<file path="src/rtl/sram_arbiter.sv">
// sram_arbiter
// Two-requester round-robin arbiter in front of a single sram_top request
// port. The granted request is forwarded combinationally and the grant is
// held while the downstream side stalls. Each accepted read pushes its
// owner id into a small tag FIFO, so in-order read returns are steered back
// to the requester that issued them.
//
// Ports
//   clk, reset_            system clock, async active-low reset
//   mN_req/rd/addr/be/     requester N request; fields held until mN_ready
//     wr_data
//   mN_ready               requester N transfer accepted this cycle
//   mN_rd_data_vld/data    read return for requester N (data broadcast)
//   sram_req/rd/addr/be/   downstream request, sram_ready accepts it
//     wr_data, sram_ready
//   sram_rd_data_vld/data  downstream in-order read return
//   err_orphan             sticky: a return arrived with no read outstanding
module sram_arbiter #(
  parameter int TAG_DEPTH = 4,
  parameter int AW        = 18,
  parameter int DW        = 16
) (
  input  logic          clk,
  input  logic          reset_,
  input  logic          m0_req,
  output logic          m0_ready,
  input  logic          m0_rd,
  input  logic [AW-1:0] m0_addr,
  input  logic [1:0]    m0_be,
  input  logic [DW-1:0] m0_wr_data,
  output logic          m0_rd_data_vld,
  output logic [DW-1:0] m0_rd_data,
  input  logic          m1_req,
  output logic          m1_ready,
  input  logic          m1_rd,
  input  logic [AW-1:0] m1_addr,
  input  logic [1:0]    m1_be,
  input  logic [DW-1:0] m1_wr_data,
  output logic          m1_rd_data_vld,
  output logic [DW-1:0] m1_rd_data,
  output logic          sram_req,
  input  logic          sram_ready,
  output logic          sram_rd,
  output logic [AW-1:0] sram_addr,
  output logic [1:0]    sram_be,
  output logic [DW-1:0] sram_wr_data,
  input  logic          sram_rd_data_vld,
  input  logic [DW-1:0] sram_rd_data,
  output logic          err_orphan
);

  localparam int PW = (TAG_DEPTH > 1) ? $clog2(TAG_DEPTH) : 1;
  localparam int CW = PW + 1;
  localparam logic [CW-1:0] FULL_CNT = CW'(TAG_DEPTH);

  logic                 lock_q, lock_d;
  logic                 lock_id_q, lock_id_d;
  logic                 last_grant_q, last_grant_d;
  logic [PW-1:0]        wr_ptr_q, wr_ptr_d;
  logic [PW-1:0]        rd_ptr_q, rd_ptr_d;
  logic [CW-1:0]        count_q, count_d;
  logic [TAG_DEPTH-1:0] tag_q, tag_d;
  logic                 err_orphan_q, err_orphan_d;

  logic gnt_vld, gnt_id, sel_req, blocked, xfer, push, pop, tags_empty, head;

  // Grant selection. Outputs are forced quiet while reset_ is low, whatever
  // the requesters happen to be driving.
  always_comb begin
    gnt_vld = 1'b0;
    gnt_id  = 1'b0;
    if (!reset_) begin
      gnt_vld = 1'b0;
    end else if (lock_q) begin
      gnt_vld = 1'b1;
      gnt_id  = lock_id_q;
    end else if (m0_req && m1_req) begin
      gnt_vld = 1'b1;
      gnt_id  = ~last_grant_q;
    end else if (m0_req) begin
      gnt_vld = 1'b1;
    end else if (m1_req) begin
      gnt_vld = 1'b1;
      gnt_id  = 1'b1;
    end
  end

  always_comb begin
    sel_req      = 1'b0;
    sram_rd      = 1'b0;
    sram_addr    = '0;
    sram_be      = '0;
    sram_wr_data = '0;
    if (gnt_vld) begin
      if (gnt_id) begin
        sel_req      = m1_req;
        sram_rd      = m1_rd;
        sram_addr    = m1_addr;
        sram_be      = m1_be;
        sram_wr_data = m1_wr_data;
      end else begin
        sel_req      = m0_req;
        sram_rd      = m0_rd;
        sram_addr    = m0_addr;
        sram_be      = m0_be;
        sram_wr_data = m0_wr_data;
      end
    end
  end

  assign tags_empty = (count_q == '0);
  assign head       = tag_q[rd_ptr_q];

  // A read may not enter with the tag FIFO full, unless a return frees a
  // slot in the same cycle.
  assign blocked  = gnt_vld && sram_rd && (count_q == FULL_CNT) && !sram_rd_data_vld;
  assign sram_req = gnt_vld && sel_req && !blocked;
  assign xfer     = sram_req && sram_ready;
  assign m0_ready = xfer && !gnt_id;
  assign m1_ready = xfer && gnt_id;

  assign push = xfer && sram_rd;
  assign pop  = sram_rd_data_vld && !tags_empty;

  assign m0_rd_data_vld = reset_ && pop && !head;
  assign m1_rd_data_vld = reset_ && pop && head;
  assign m0_rd_data     = {DW{reset_}} & sram_rd_data;
  assign m1_rd_data     = {DW{reset_}} & sram_rd_data;
  assign err_orphan     = err_orphan_q;

  always_comb begin
    lock_d    = lock_q;
    lock_id_d = lock_id_q;
    if (xfer) begin
      lock_d = 1'b0;
    end else if (sram_req) begin
      lock_d    = 1'b1;
      lock_id_d = gnt_id;
    end

    last_grant_d = xfer ? gnt_id : last_grant_q;

    tag_d    = tag_q;
    wr_ptr_d = wr_ptr_q;
    if (push) begin
      tag_d[wr_ptr_q] = gnt_id;
      wr_ptr_d        = wr_ptr_q + PW'(1);
    end
    rd_ptr_d = pop ? rd_ptr_q + PW'(1) : rd_ptr_q;

    case ({push, pop})
      2'b10:   count_d = count_q + CW'(1);
      2'b01:   count_d = count_q - CW'(1);
      default: count_d = count_q;
    endcase

    err_orphan_d = err_orphan_q | (sram_rd_data_vld && tags_empty && !push);
  end

  always_ff @(posedge clk or negedge reset_) begin
    if (!reset_) begin
      lock_q       <= 1'b0;
      lock_id_q    <= 1'b0;
      last_grant_q <= 1'b1;
      wr_ptr_q     <= '0;
      rd_ptr_q     <= '0;
      count_q      <= '0;
      tag_q        <= '0;
      err_orphan_q <= 1'b0;
    end else begin
      lock_q       <= lock_d;
      lock_id_q    <= lock_id_d;
      last_grant_q <= last_grant_d;
      wr_ptr_q     <= wr_ptr_d;
      rd_ptr_q     <= rd_ptr_d;
      count_q      <= count_d;
      tag_q        <= tag_d;
      err_orphan_q <= err_orphan_d;
    end
  end

endmodule

</file>
<file path="config.mk">
export PLATFORM = asap7
export DESIGN_NAME = sram_arbiter
export DESIGN_NICKNAME = d
export VERILOG_FILES = /design/src/rtl/sram_arbiter.sv
export SDC_FILE = /design/constraint.sdc
export NUM_CORES = 1
export LEC_CHECK = 0
export BUFFER_PORTS_ARGS = -buffer_cell BUFx2_ASAP7_75t_R
export CORE_ASPECT_RATIO = 0.75
export CORE_MARGIN = 2
export CORE_UTILIZATION = 28
export CORNER = BC
export CTS_CLUSTER_DIAMETER = 30
export CTS_CLUSTER_SIZE = 40
export DETAILED_ROUTE_END_ITERATION = 10
export HOLD_SLACK_MARGIN = 2.0
export SLEW_MARGIN = 20
export SYNTH_ARGS = -nofsm -noshare
export SYNTH_HDL_FRONTEND = slang
export SYNTH_SLANG_ARGS = --single-unit
</file>
<file path="constraint.sdc">
# times in ps, capacitances in fF
create_clock -name clk -period 305 [get_ports clk]
set_input_delay 15.25 -clock clk [delete_from_list [all_inputs] [get_ports clk]]
set_output_delay 15.25 -clock clk [all_outputs]
set_load 1 [all_outputs]
</file>
== Word level (Yosys, flattened, before mapping) ==
Index checks and enable logic that the tools add are counted.

* Register bits: 15
* Input port bits: 96
* Output and inout bits: 75
* Logic and storage cells: 76

* $add $sub $neg: 4
* $lt $le $gt $ge: 3
* Equality and inequality tests: 3
* Multiplexer cells: 27
* Bitwise logic cells: 4
* Reduce and logical (&&, ||, !) cells: 27

{| class="wikitable"
|+ Operator list
! kind !! number
|-
| 2-to-1 mux 18 bit || 2
|-
| 2-to-1 mux 16 bit || 2
|-
| logical AND 1 bit || 17
|-
| 2-to-1 mux 1 bit || 17
|-
| AND 16 bit || 1
|-
| logical NOT 1 bit || 6
|-
| < comparator 2 x 3 -> 1 bit (second input constant) || 2
|-
| case mux 3 bit (2 select lines) || 1
|-
| adder 2 x 1 -> 2 bit (second input constant) || 2
|-
| bitwise mux 4 bit || 1
|-
| 2-to-1 mux 2 bit || 2
|-
| nonzero test 2 bit || 2
|-
| adder 3 x 1 -> 3 bit (second input constant) || 1
|-
| equality test 3 bit (second input constant) || 1
|-
| logical NOT 3 bit || 1
|-
| subtractor 3 x 1 -> 3 bit (second input constant) || 1
|-
| binary-select mux 1 bit (select 2 bit) || 1
|-
| demux 1 bit (select 2 bit) || 1
|-
| equality test 2 x 1 -> 1 bit (second input constant) || 1
|-
| equality test 2 bit (second input constant) || 1
|-
| greater-or-equal comparator 2 x 1 -> 1 bit (second input constant) || 1
|-
| NOT 1 bit || 2
|-
| AND reduction 2 bit || 1
|-
| bitwise OR 1 bit || 1
|}

== Depth between registers and ports, before layout ==
Gate-level depths: netlist of the first run.

* Depth in word-level cells: 17
* Mapped depth: 8
* Mapped depth without buffers: 6

== Worst setup path after synthesis of the first run ==
No wires, ideal clock.

* Path kind: register to register
* Start point: reg lock_q
* End point: reg tag_q[3]
* Library setup time: 14.7 ps
* Arrival time: 191.5 ps
* Data required time: 290.3 ps
* Setup slack: 98.7 ps
* Cell stages (with the launch flop): 8
* Buffers on the path: 1
* Clock period less this slack: 206.3 ps
* Cell sequence: DFFASRHQNx1 > OR2x2 > BUFx6f > AO21x2 > AND5x2 > AND3x1 > AND4x1 > AO21x1

* Cells in the longest elaborated chain, start to end: 11
* Elaborated cells on any way between the ends: 17
* Those cells by class: mux: 9; reduce/logical: 8

{| class="wikitable"
|+ RTL lines
! element !! line !! RTL
|-
| start, declared || 56 || <nowiki>logic lock_q, lock_d;</nowiki>
|-
| start signal, assigned || 171 || <nowiki>lock_q <= lock_d;</nowiki>
|-
| 2-to-1 mux 1 bit || 74 || <nowiki>end else if (lock_q) begin</nowiki>
|-
| 2-to-1 mux 1 bit || 72 || <nowiki>if (!reset_) begin</nowiki>
|-
| 2-to-1 mux 1 bit || 95 || <nowiki>if (gnt_id) begin</nowiki>
|-
| 2-to-1 mux 1 bit || 94 || <nowiki>if (gnt_vld) begin</nowiki>
|-
| logical AND 1 bit (3 in series) || 116 || <nowiki>assign blocked = gnt_vld && sram_rd && (count_q == FULL_CNT) && !sram_rd_data_vld;</nowiki>
|-
| logical NOT 1 bit || 117 || <nowiki>assign sram_req = gnt_vld && sel_req && !blocked;</nowiki>
|-
| logical AND 1 bit || 117 ||
|-
| logical AND 1 bit || 118 || <nowiki>assign xfer = sram_req && sram_ready;</nowiki>
|-
| logical AND 1 bit || 122 || <nowiki>assign push = xfer && sram_rd;</nowiki>
|-
| end signal, assigned || 177 || <nowiki>tag_q <= tag_d;</nowiki>
|-
| end, declared || 62 || <nowiki>logic [TAG_DEPTH-1:0] tag_q, tag_d;</nowiki>
|}

Parallel ways exist; a longest one is shown, timed or not.
A chain may end at the register's enable or synchronous reset.

== Worst setup path in the final report of the first run ==
* Start point: reg lock_q
* End point: out sram_addr[5]

* Cells in the longest elaborated chain, start to end: 4
* Elaborated cells on any way between the ends: 6
* Those cells by class: mux: 6

{| class="wikitable"
|+ RTL lines
! element !! line !! RTL
|-
| 2-to-1 mux 1 bit || 74 ||
|-
| 2-to-1 mux 1 bit || 72 ||
|-
| 2-to-1 mux 18 bit || 95 ||
|-
| 2-to-1 mux 18 bit * || 94 ||
|-
| end, declared || 44 || <nowiki>output logic [AW-1:0] sram_addr,</nowiki>
|}

Mark *: on every way between the ends. The rest lies on a longest branch, timed or not.

==> results of run 1 <==
-- worst max-delay path by stage --
| stage | endpoint | startpoint | depth (start not counted) | slack (ps) |
|---|---|---|---|---|
| after floorplan | tag_q[3] | lock_q | 7 | 99 |
| after global placement | tag_q[3] | lock_q | 6 | 78 |
| after detailed placement | tag_q[3] | lock_q | 6 | 77 |
| after CTS | sram_addr[5] | lock_q | 6 | 37 |
| after global routing | sram_addr[5] | lock_q | 6 | 26 |
| final | sram_addr[5] | lock_q | 6 | 36 |
-- worst min-delay path, delay by kind of cell --
family | cells | cell delay, ps
buffers and inverters | 3 | 51
-- layer usage --
layer | GRT usage, % | vias to the layer above | part of all wire (%)
M7 | 0 | - | 0
M3 | 8.941 | 250 | 34
M1 | - | 1103 | -
M5 | 3.275 | 0 | 12
M6 | 0 | 0 | 0
M4 | 3.822 | 88 | 15
M2 | 13.64 | 1401 | 39
-- sequential cells by signal (all words and copies together) (netlist names) --
signal        count
count_q           3
err_orphan        1
last_grant_q      1
lock_id_q         1
lock_q            1
rd_ptr_q          2
tag_q             4
wr_ptr_q          2
-- cell usage after synthesis, drive strengths merged --
| cell | n | area share [%] |
|---|---|---|
| NAND2 | 7 | 2.4 |
| AOI221 | 1 | 0.79 |
| OR3 | 40 | 14 |
| OA21 | 6 | 2.4 |
| NAND3 | 1 | 1.1 |
| OR5 | 1 | 0.45 |
| AOI21 | 3 | 1.4 |
| AND5 | 3 | 2.0 |
| AO21 | 11 | 3.8 |
| OA211 | 40 | 18 |
| BUF | 35 | 11 |
| DFFASRHQN | 15 | 22 |
| INV | 13 | 2.2 |
| TIEHI | 1 | 0.17 |
| AND4 | 3 | 1.2 |
| XNOR2 | 6 | 3.7 |
| OA31 | 1 | 0.85 |
| AND2 | 22 | 7.5 |
| OR4 | 1 | 0.40 |
| OAI21 | 1 | 0.45 |
| AND3 | 8 | 2.7 |
| OR2 | 4 | 1.4 |
| NOR2 | 3 | 1.0 |
-- power by group --
group | total (W) | leakage [nW] | switching (W) | internal (W)
combinational | 0.000332 | 20.5 | 0.000144 | 0.000188
sequential | 0.000147 | 1.75 | 0.0000365 | 0.000110
clock | 0.0000712 | 0.457 | 0.0000257 | 0.0000455
-- logic make-up after synthesis --
logic type / count (synthesis)
AND/OR/NAND/NOR: 93
AO/OA/AOI/OAI: 63
buffers and inverters: 48
flip-flops: 15
XOR/XNOR: 6
other: 1
-- cell type report --
class	count	area [um2]
Clock buffer	4	0.5395
Fill cell	439	50.43
Inverter	13	0.5686
Multi-Input combinational cell	162	16.80
Sequential cell	15	5.686
Tap cell	60	1.750
Tie cell	15	0.6561
Timing Repair Buffer	175	12.80
-- through the flow --
step,area [um2],total power (W),hold WS [ps],worst slack [ps],cells
2_1_floorplan,26.42,0.0003997,-10.54,98.74,240
3_3_place_gp,38.11,0.0004819,37.64,78.28,438
3_5_place_dp,38.11,0.0004821,38.14,77.03,438
4_1_cts,38.80,0.0005542,9.170,37.06,444
5_1_grt,38.80,0.0005726,8.071,26.35,444
6_report,38.80,0.0005500,4.820,35.92,444
==> metrics, run 1 <==
status=finished clean; number of max-cap violations=0; CP Max Fanout=36; Hold Path Class=in -> async; period utilization=88.22%; Mean Syn Cell Area=~0.11 um2; global route total overflow=0; Nets=between 400 and 500; most common cell after layout, fill and taps aside=BUFx2; critical path's top delay family=simple AND/OR/NAND/NOR gates; synthesis warning total=1; most frequent cells in the layout=BUFx2, OR3x1, OA211x2; crit end category=primary output; Final Core Density=43.48%; CP Launch Type=flop; routed length on M2=around 390 um; M3 wire length=roughly 340 um; I/O Buffers=170; die height=approximately 12 um; count of hold-fix buffers inserted at cts=2; Cells after Synth=roughly 230; Post-Syn Area=roughly 26 um2; IO Pins=~170; CP max stage delay=roughly 50 ps; TritonCTS clock tree=built; Seq/Total Area, Yosys=between 20% and 30%; placement row count=30; Slew Limit Fails=0; M4 WL=around 150 um; Layout Area Growth over Synthesis=50.34%; drt drc=0; # diodes=0; Final Wtd Congestion=roughly 0.52; average wire per standard cell=about 2.3 um; global-route wire length before repair=1.452 mm; pwr dens=between 10000 and 15000 nW/um2; dpl hpwl=about 840 um; crit path kind=reg -> out; Adder-Cell Fraction of Synth Area=0%; setup bufs post-CTS=0; H-tree Lvls=1; Max Buffers Root-to-Sink=2; Seq cells post-synth=15; Leak=22.70 nW; Netlist cell types=27; CTS clk-pin slew, worst paths=around 15 ps; Total GRT Usage=5.959%; CP cell instances=NAND2x1, AO21x1, AND2x2, OR3x1, OA211x2, BUFx2; Worst R2R Setup Slack=~74 ps; routed wire length=around 1.0 mm; final setup TNS=0 ps; slew at the pin closest to its max-slew limit=between 90 and 100 ps; Fmax=between 3000 and 4000 MHz; core footprint=roughly 89 um2; largest net degree at the start of global routing=39; die area=185.8 um2; Slowest-stage cell, CP=DFFASRHQNx1; Worst EP required=290 ps; fin crit period=roughly 270 ps; CTS Buf Count=3; CTS Root Cell=BUFx4; reg-to-reg critical path endpoint=tag_q[3]; DRT iter0 DRCs=111; share of cells above drive strength 1=about two thirds; clock insertion delay at the later pin of the skew report=around 38 ps; via count=approximately 2800; Setup Skew=roughly 1.7 ps; Die W=~15 um; Worst Path Buf+Inv=1; Post-DRT Antenna Nets=0; drt via density=around 6.4; critical path data arrival time=approximately 250 ps; CTS sink cnt=15; largest family of logic cells by synthesized area=simple AND/OR/NAND/NOR gates; post_cts resized=0; Simple-Gate Fraction of Synth Area=between 30 and 40%; DR pass1 iterations=2; Final Hold Viols=0; Setup-failing EPs final=0; Max-slew headroom=between 60% and 70%; worst r2r src=lock_q; Compound-Gate Fraction of Synth Area=27.68%; starting density of the core=slightly below 30%; vias in the first global route=2514; xor/xnor share of the synthesized area=between 3 and 4%; VDD IR max=roughly 3.7 mV; RSZ-0062 raised after global routing=no; r2r worst-path depth=6
(Power assumes the default switching activity.)
==> run 2: changes to the inputs <==
CELL_PAD_IN_SITES_DETAIL_PLACEMENT = 0   (was not set)
CELL_PAD_IN_SITES_GLOBAL_PLACEMENT = 1   (was not set)
PLACE_DENSITY_LB_ADDON = 0.1   (was not set)
==> run 2 against run 1 <==
Compared with the run above: final cell count unchanged; combinational power about the same; flip-flop and latch count unchanged; critical path type unchanged; hold slack improved by 4.5 ps.
==> metrics, run 2 (synthesis gave the netlist of run 1 again) <==
pre-CTS WS=75.64 ps (-1.397 ps); switching power=0.0002059 W (about the same); Fmax=3701 MHz (-0.43%); die height=12.31 um (unchanged); Max Buffers Root-to-Sink=2 (unchanged); dpl hpwl=865 um (+2.5%); combinational power share=60.4% (about the same); largest reg by FF count=tag_q; clock insertion delay at the later pin of the skew report=38 ps (about the same); fin crit period=270.2 ps (+1.153 ps); critical path data arrival time=255 ps (about the same); Final Core Density=43.48% (unchanged); filler-free cell count of the finished design=444 (unchanged); internal power=0.0003439 W (about the same); RSZ-0062 raised after global routing=no; starting density of the core=28.92% (unchanged); Max-slew headroom=69.71% (-0.29 points); CP Max Fanout=36 (unchanged); Leak=22.70 nW (unchanged); largest net degree at the start of global routing=39 (unchanged); Nets=481 (unchanged); post_cts resized=0 (unchanged); Reg area=5.686 um2 (unchanged); Setup Skew=1.812 ps (+0.1246 ps); share of cells above drive strength 1=67.97% (unchanged); via count=2839 (-0.11%); DRT iter0 DRCs=88 (-21%); Clk pwr share=12.8% (about the same); Die W=15.09 um (unchanged); setup bufs post-CTS=0 (unchanged); slew at the pin closest to its max-slew limit=96.93 ps (+0.9123 ps); number of flip-flops in the largest register=4 (unchanged); Critical path origin=lock_q; final setup TNS=0 ps (unchanged); most frequent cells in the layout=BUFx2, OR3x1, OA211x2; I/O Buffers=170 (unchanged); global route total overflow=0 (unchanged); H-tree Lvls=1 (unchanged); VDD IR max=3.242 mV (-12%); CTS clk-pin slew, worst paths=15 ps (about the same); IO Pins=171 (unchanged); CTS Root Cell=BUFx4; Hold Path Class=in -> async; placed cell area=38.11 um2 (unchanged); drt via density=6.394 (-0.11%); multi-input logic area=16.80 um2 (unchanged); CTS Buf Count=3 (unchanged); crit end category=primary output; global-route wire length before repair=1.469 mm (+1.2%); vias in the first global route=2403 (-4.4%); CP Launch Type=flop; Layout Area Growth over Synthesis=50.34% (unchanged); Final Wtd Congestion=0.5154 (-1.2%); die area=185.8 um2 (unchanged); Slew Limit Fails=0 (unchanged); CTS sink cnt=15 (unchanged); drt drc=0 (unchanged); worst r2r src=lock_q; Final Hold Viols=0 (unchanged); # diodes=0 (unchanged); average wire per standard cell=2.313 um (+2.2%); number of max-cap violations=0 (unchanged); pwr dens=14170 nW/um2 (about the same); sequential share of power=26.8% (about the same); DR pass1 iterations=3 (+1); TritonCTS clock tree=built; Slowest-stage cell, CP=DFFASRHQNx1; most common cell after layout, fill and taps aside=BUFx2; core footprint=89.23 um2 (unchanged); CP cell instances=NAND2x1, AO21x1, AND2x2, OR3x1, OA211x2, BUFx2; Setup-failing EPs final=0 (unchanged); crit path kind=reg -> out; Cells after DPL=438 (unchanged); placement row count=30 (unchanged); routed wire length=1.027 mm (+2.2%); fillcell total=468 (+6.6%); CP max stage delay=50 ps (about the same); Worst EP required=290 ps (about the same); count of hold-fix buffers inserted at cts=2 (unchanged); Top Registers=tag_q: 4 flops, count_q: 3 flops; Sw Ratio=37.45% (about the same); status=finished clean; Post-DRT Antenna Nets=0 (unchanged); post-route setup slack=34.77 ps (-1.153 ps); final non-filler cell area=38.80 um2 (unchanged); period utilization=88.60% (+0.38 points); Total GRT Usage=6.129% (+0.17 points)
-- run 2: worst max-delay path: cells and delay by family, from the launching register on --
family	cells	cell delay (ps)
compound gates	2	52
buf+inv	1	15
flops	1	50
simple gates	3	91
-- run 2: worst paths after layout --
kind                                    endpoint  slack [ps]  depth (start not counted)
worst max register to register          tag_q[3]          76                          6
worst max-delay path            sram_wr_data[12]          35                          6
min in group clk                          lock_q          11                          4
worst min-delay path                  count_q[2]           9                          3
max in group asynchronous           last_grant_q         260                          3
worst min register to register          tag_q[2]          42                          1
-- run 2: final cells by class --
cell class | instances | share of cell area (%)
inverters | 13 | 1.466
multi-input cells | 162 | 43.29
flip-flops and latches | 15 | 14.66
clock buffers | 4 | 1.390
well taps | 60 | 4.510
repair buffers | 175 | 32.99
tie cells | 15 | 1.691
-- run 2: metrics by stage --
stage          total power [W]  hold WS [ps]
2_1_floorplan        0.0003997        -10.54
3_3_place_gp         0.0004841         40.42
3_5_place_dp         0.0004837         40.47
4_1_cts              0.0005549         10.98
5_1_grt              0.0005720         11.71
6_report             0.0005498         9.335
-- run 2: power by group through the flow --
stage / Clock (W) / Combinational [W] / Sequential (W)
6_report: 0.0000705 / 0.000332 / 0.000147
5_1_grt: 0.0000731 / 0.000349 / 0.000150
4_1_cts: 0.0000717 / 0.000336 / 0.000148
3_5_place_dp: 0 / 0.000335 / 0.000149
3_3_place_gp: 0 / 0.000335 / 0.000149
2_1_floorplan: 0 / 0.000261 / 0.000139
-- run 2: per-layer routing --
metal	routed length [um]	GRT usage, %
M3	380	10.26
M4	136	3.675
M6	0	0
M5	128	3.275
M2	382	13.12
M7	0	0
==> run 3: changes to the inputs <==
BUFFER_PORTS_ARGS = -buffer_cell BUFx4_ASAP7_75t_R   (was -buffer_cell BUFx2_ASAP7_75t_R)
==> run 3 against run 2 <==
Compared with the run above: clock skew decreased by 0.070 ps; clock-buffer cell count unchanged; sequential share of layout area decreased by 1.7 points; global-route usage increased by 0.32 points; first-iteration DRC count decreased by 50%; final cell count increased by 0.45%; hold slack got worse by 4.4 ps; combinational power increased by 14%; die area unchanged; critical path depth unchanged; clock power increased by 0.7%; final area increased by 13%.
==> metrics, run 3 (synthesis gave the netlist of run 1 again) <==
IO Pins=171 (unchanged); crit path kind=reg -> out; die area=185.8 um2 (unchanged); Layout Area Growth over Synthesis=70.11%; Final Hold Viols=0 (unchanged); Fmax=3654 MHz (-1.2%); CTS Root Cell=BUFx4; Leak=28.04 nW (+24%); vias in the first global route=2601 (+8.2%); pwr dens=13580 nW/um2 (-4.2%); Cells after DPL=438 (unchanged); period utilization=89.72% (+1.1 points); Post-DRT Antenna Nets=0 (unchanged); CTS sink cnt=15 (unchanged); critical path data arrival time=258 ps (+3 ps); count of hold-fix buffers inserted at cts=4 (+2); starting density of the core=28.92% (unchanged); DRT iter0 DRCs=44 (-50%); global-route wire length before repair=1.528 mm (+4.0%); CP Launch Type=flop; CTS clk-pin slew, worst paths=14 ps (about the same); Slew Limit Fails=0 (unchanged); Top Registers=tag_q: 4 flops, count_q: 3 flops; RSZ-0062 raised after global routing=no; Nets=483 (+0.42%); share of cells above drive strength 1=68.13% (+0.17 points); post_cts resized=0 (unchanged); status=finished clean; VDD IR max=3.744 mV (+15%); average wire per standard cell=2.395 um (+3.5%); slew at the pin closest to its max-slew limit=98.46 ps (+1.530 ps); Die W=15.09 um (unchanged); global route total overflow=0 (unchanged); most frequent cells in the layout=BUFx4, OR3x1, OA211x2; filler-free cell count of the finished design=446 (+0.45%); clock insertion delay at the later pin of the skew report=38 ps (about the same); via count=2880 (+1.4%); I/O Buffers=170 (unchanged); DR pass1 iterations=4 (+1); fin crit period=273.6 ps (+3.414 ps); drt via density=6.457 (+0.99%); Reg area=5.686 um2 (unchanged); dpl hpwl=896.8 um (+3.7%); Total GRT Usage=6.454% (+0.32 points); fillcell total=478 (+2.1%); Worst EP required=290 ps (about the same); Setup-failing EPs final=0 (unchanged); die height=12.31 um (unchanged); Max Buffers Root-to-Sink=2 (unchanged); CTS Buf Count=3 (unchanged); # diodes=0 (unchanged); Max-slew headroom=69.23% (-0.48 points); largest reg by FF count=tag_q; core footprint=89.23 um2 (unchanged); Pwr Total=0.0005963 W (+8.5%); multi-input logic area=16.80 um2 (unchanged); largest net degree at the start of global routing=38 (-2.6%); post-route setup slack=31.35 ps (-3.415 ps); H-tree Lvls=1 (unchanged); number of max-cap violations=0 (unchanged); routed wire length=1.068 mm (+4.0%); placement row count=30 (unchanged); setup bufs post-CTS=0 (unchanged); r2r worst-path depth=6 (unchanged); TritonCTS clock tree=built; Final Core Density=49.20% (+5.7 points); drt drc=0 (unchanged); most common cell after layout, fill and taps aside=BUFx4; final setup TNS=0 ps (unchanged); CP Max Fanout=36 (unchanged); number of flip-flops in the largest register=4 (unchanged); Hold Path Class=in -> async; crit end category=primary output; pre-CTS WS=76.00 ps (+0.3620 ps); Final Wtd Congestion=0.5424 (+5.2%); Setup Skew=1.743 ps (-0.06980 ps)
==> run 3: power breakdown <==
part           internal, W   total, W  switching, W
clock network    0.0000455  0.0000710     0.0000255
logic             0.000233   0.000379      0.000146
registers         0.000110   0.000147     0.0000363
==> run 3: metal layers <==
metal	track usage, %	wire, um	vias up
M4	4.158	154	93
M7	0	0	-
M6	0	0	0
M5	3.429	120	0
M3	10.87	403	225
M1	-	-	1107
M2	13.50	389	1455
==> run 3: area by class of cell <==
cell class,count,share of cell area (%)
Clock buffer,4,1.229
Tap cell,60,3.985
Tie cell,15,1.495
Sequential cell,15,12.95
Inverter,13,1.295
Timing Repair Buffer,177,40.78
Multi-Input combinational cell,162,38.26
==> run 3: path summary, 6_finish.rpt <==
kind | from | to | slack (ps)
hold reg to reg | tag_q[2] | tag_q[2] | 42
setup / recovery | lock_q | sram_addr[1] | 31
min in group clk | sram_ready | lock_q | 12
setup reg to reg | count_q[0] | tag_q[3] | 86
hold / removal | reset_ | last_grant_q | 5
max in group asynchronous | reset_ | tag_q[3] | 256
==> run 3: per-stage QoR <==
step	instance area (um2)	hold slack, ps
detailed placement	43.07	26.23
floorplan	26.42	-10.54
global route	43.90	7.361
finish	43.90	4.941
CTS	43.90	6.078
global placement	43.07	26.16
==> run 3: critical path, stage by stage, from the launching register on <==
cell and delay, ps:
DFFASRHQNx1 50, NAND2x1 12, AO21x1 26, AND2x2 50, OR3x1 29, OA211x2 25, BUFx4 19
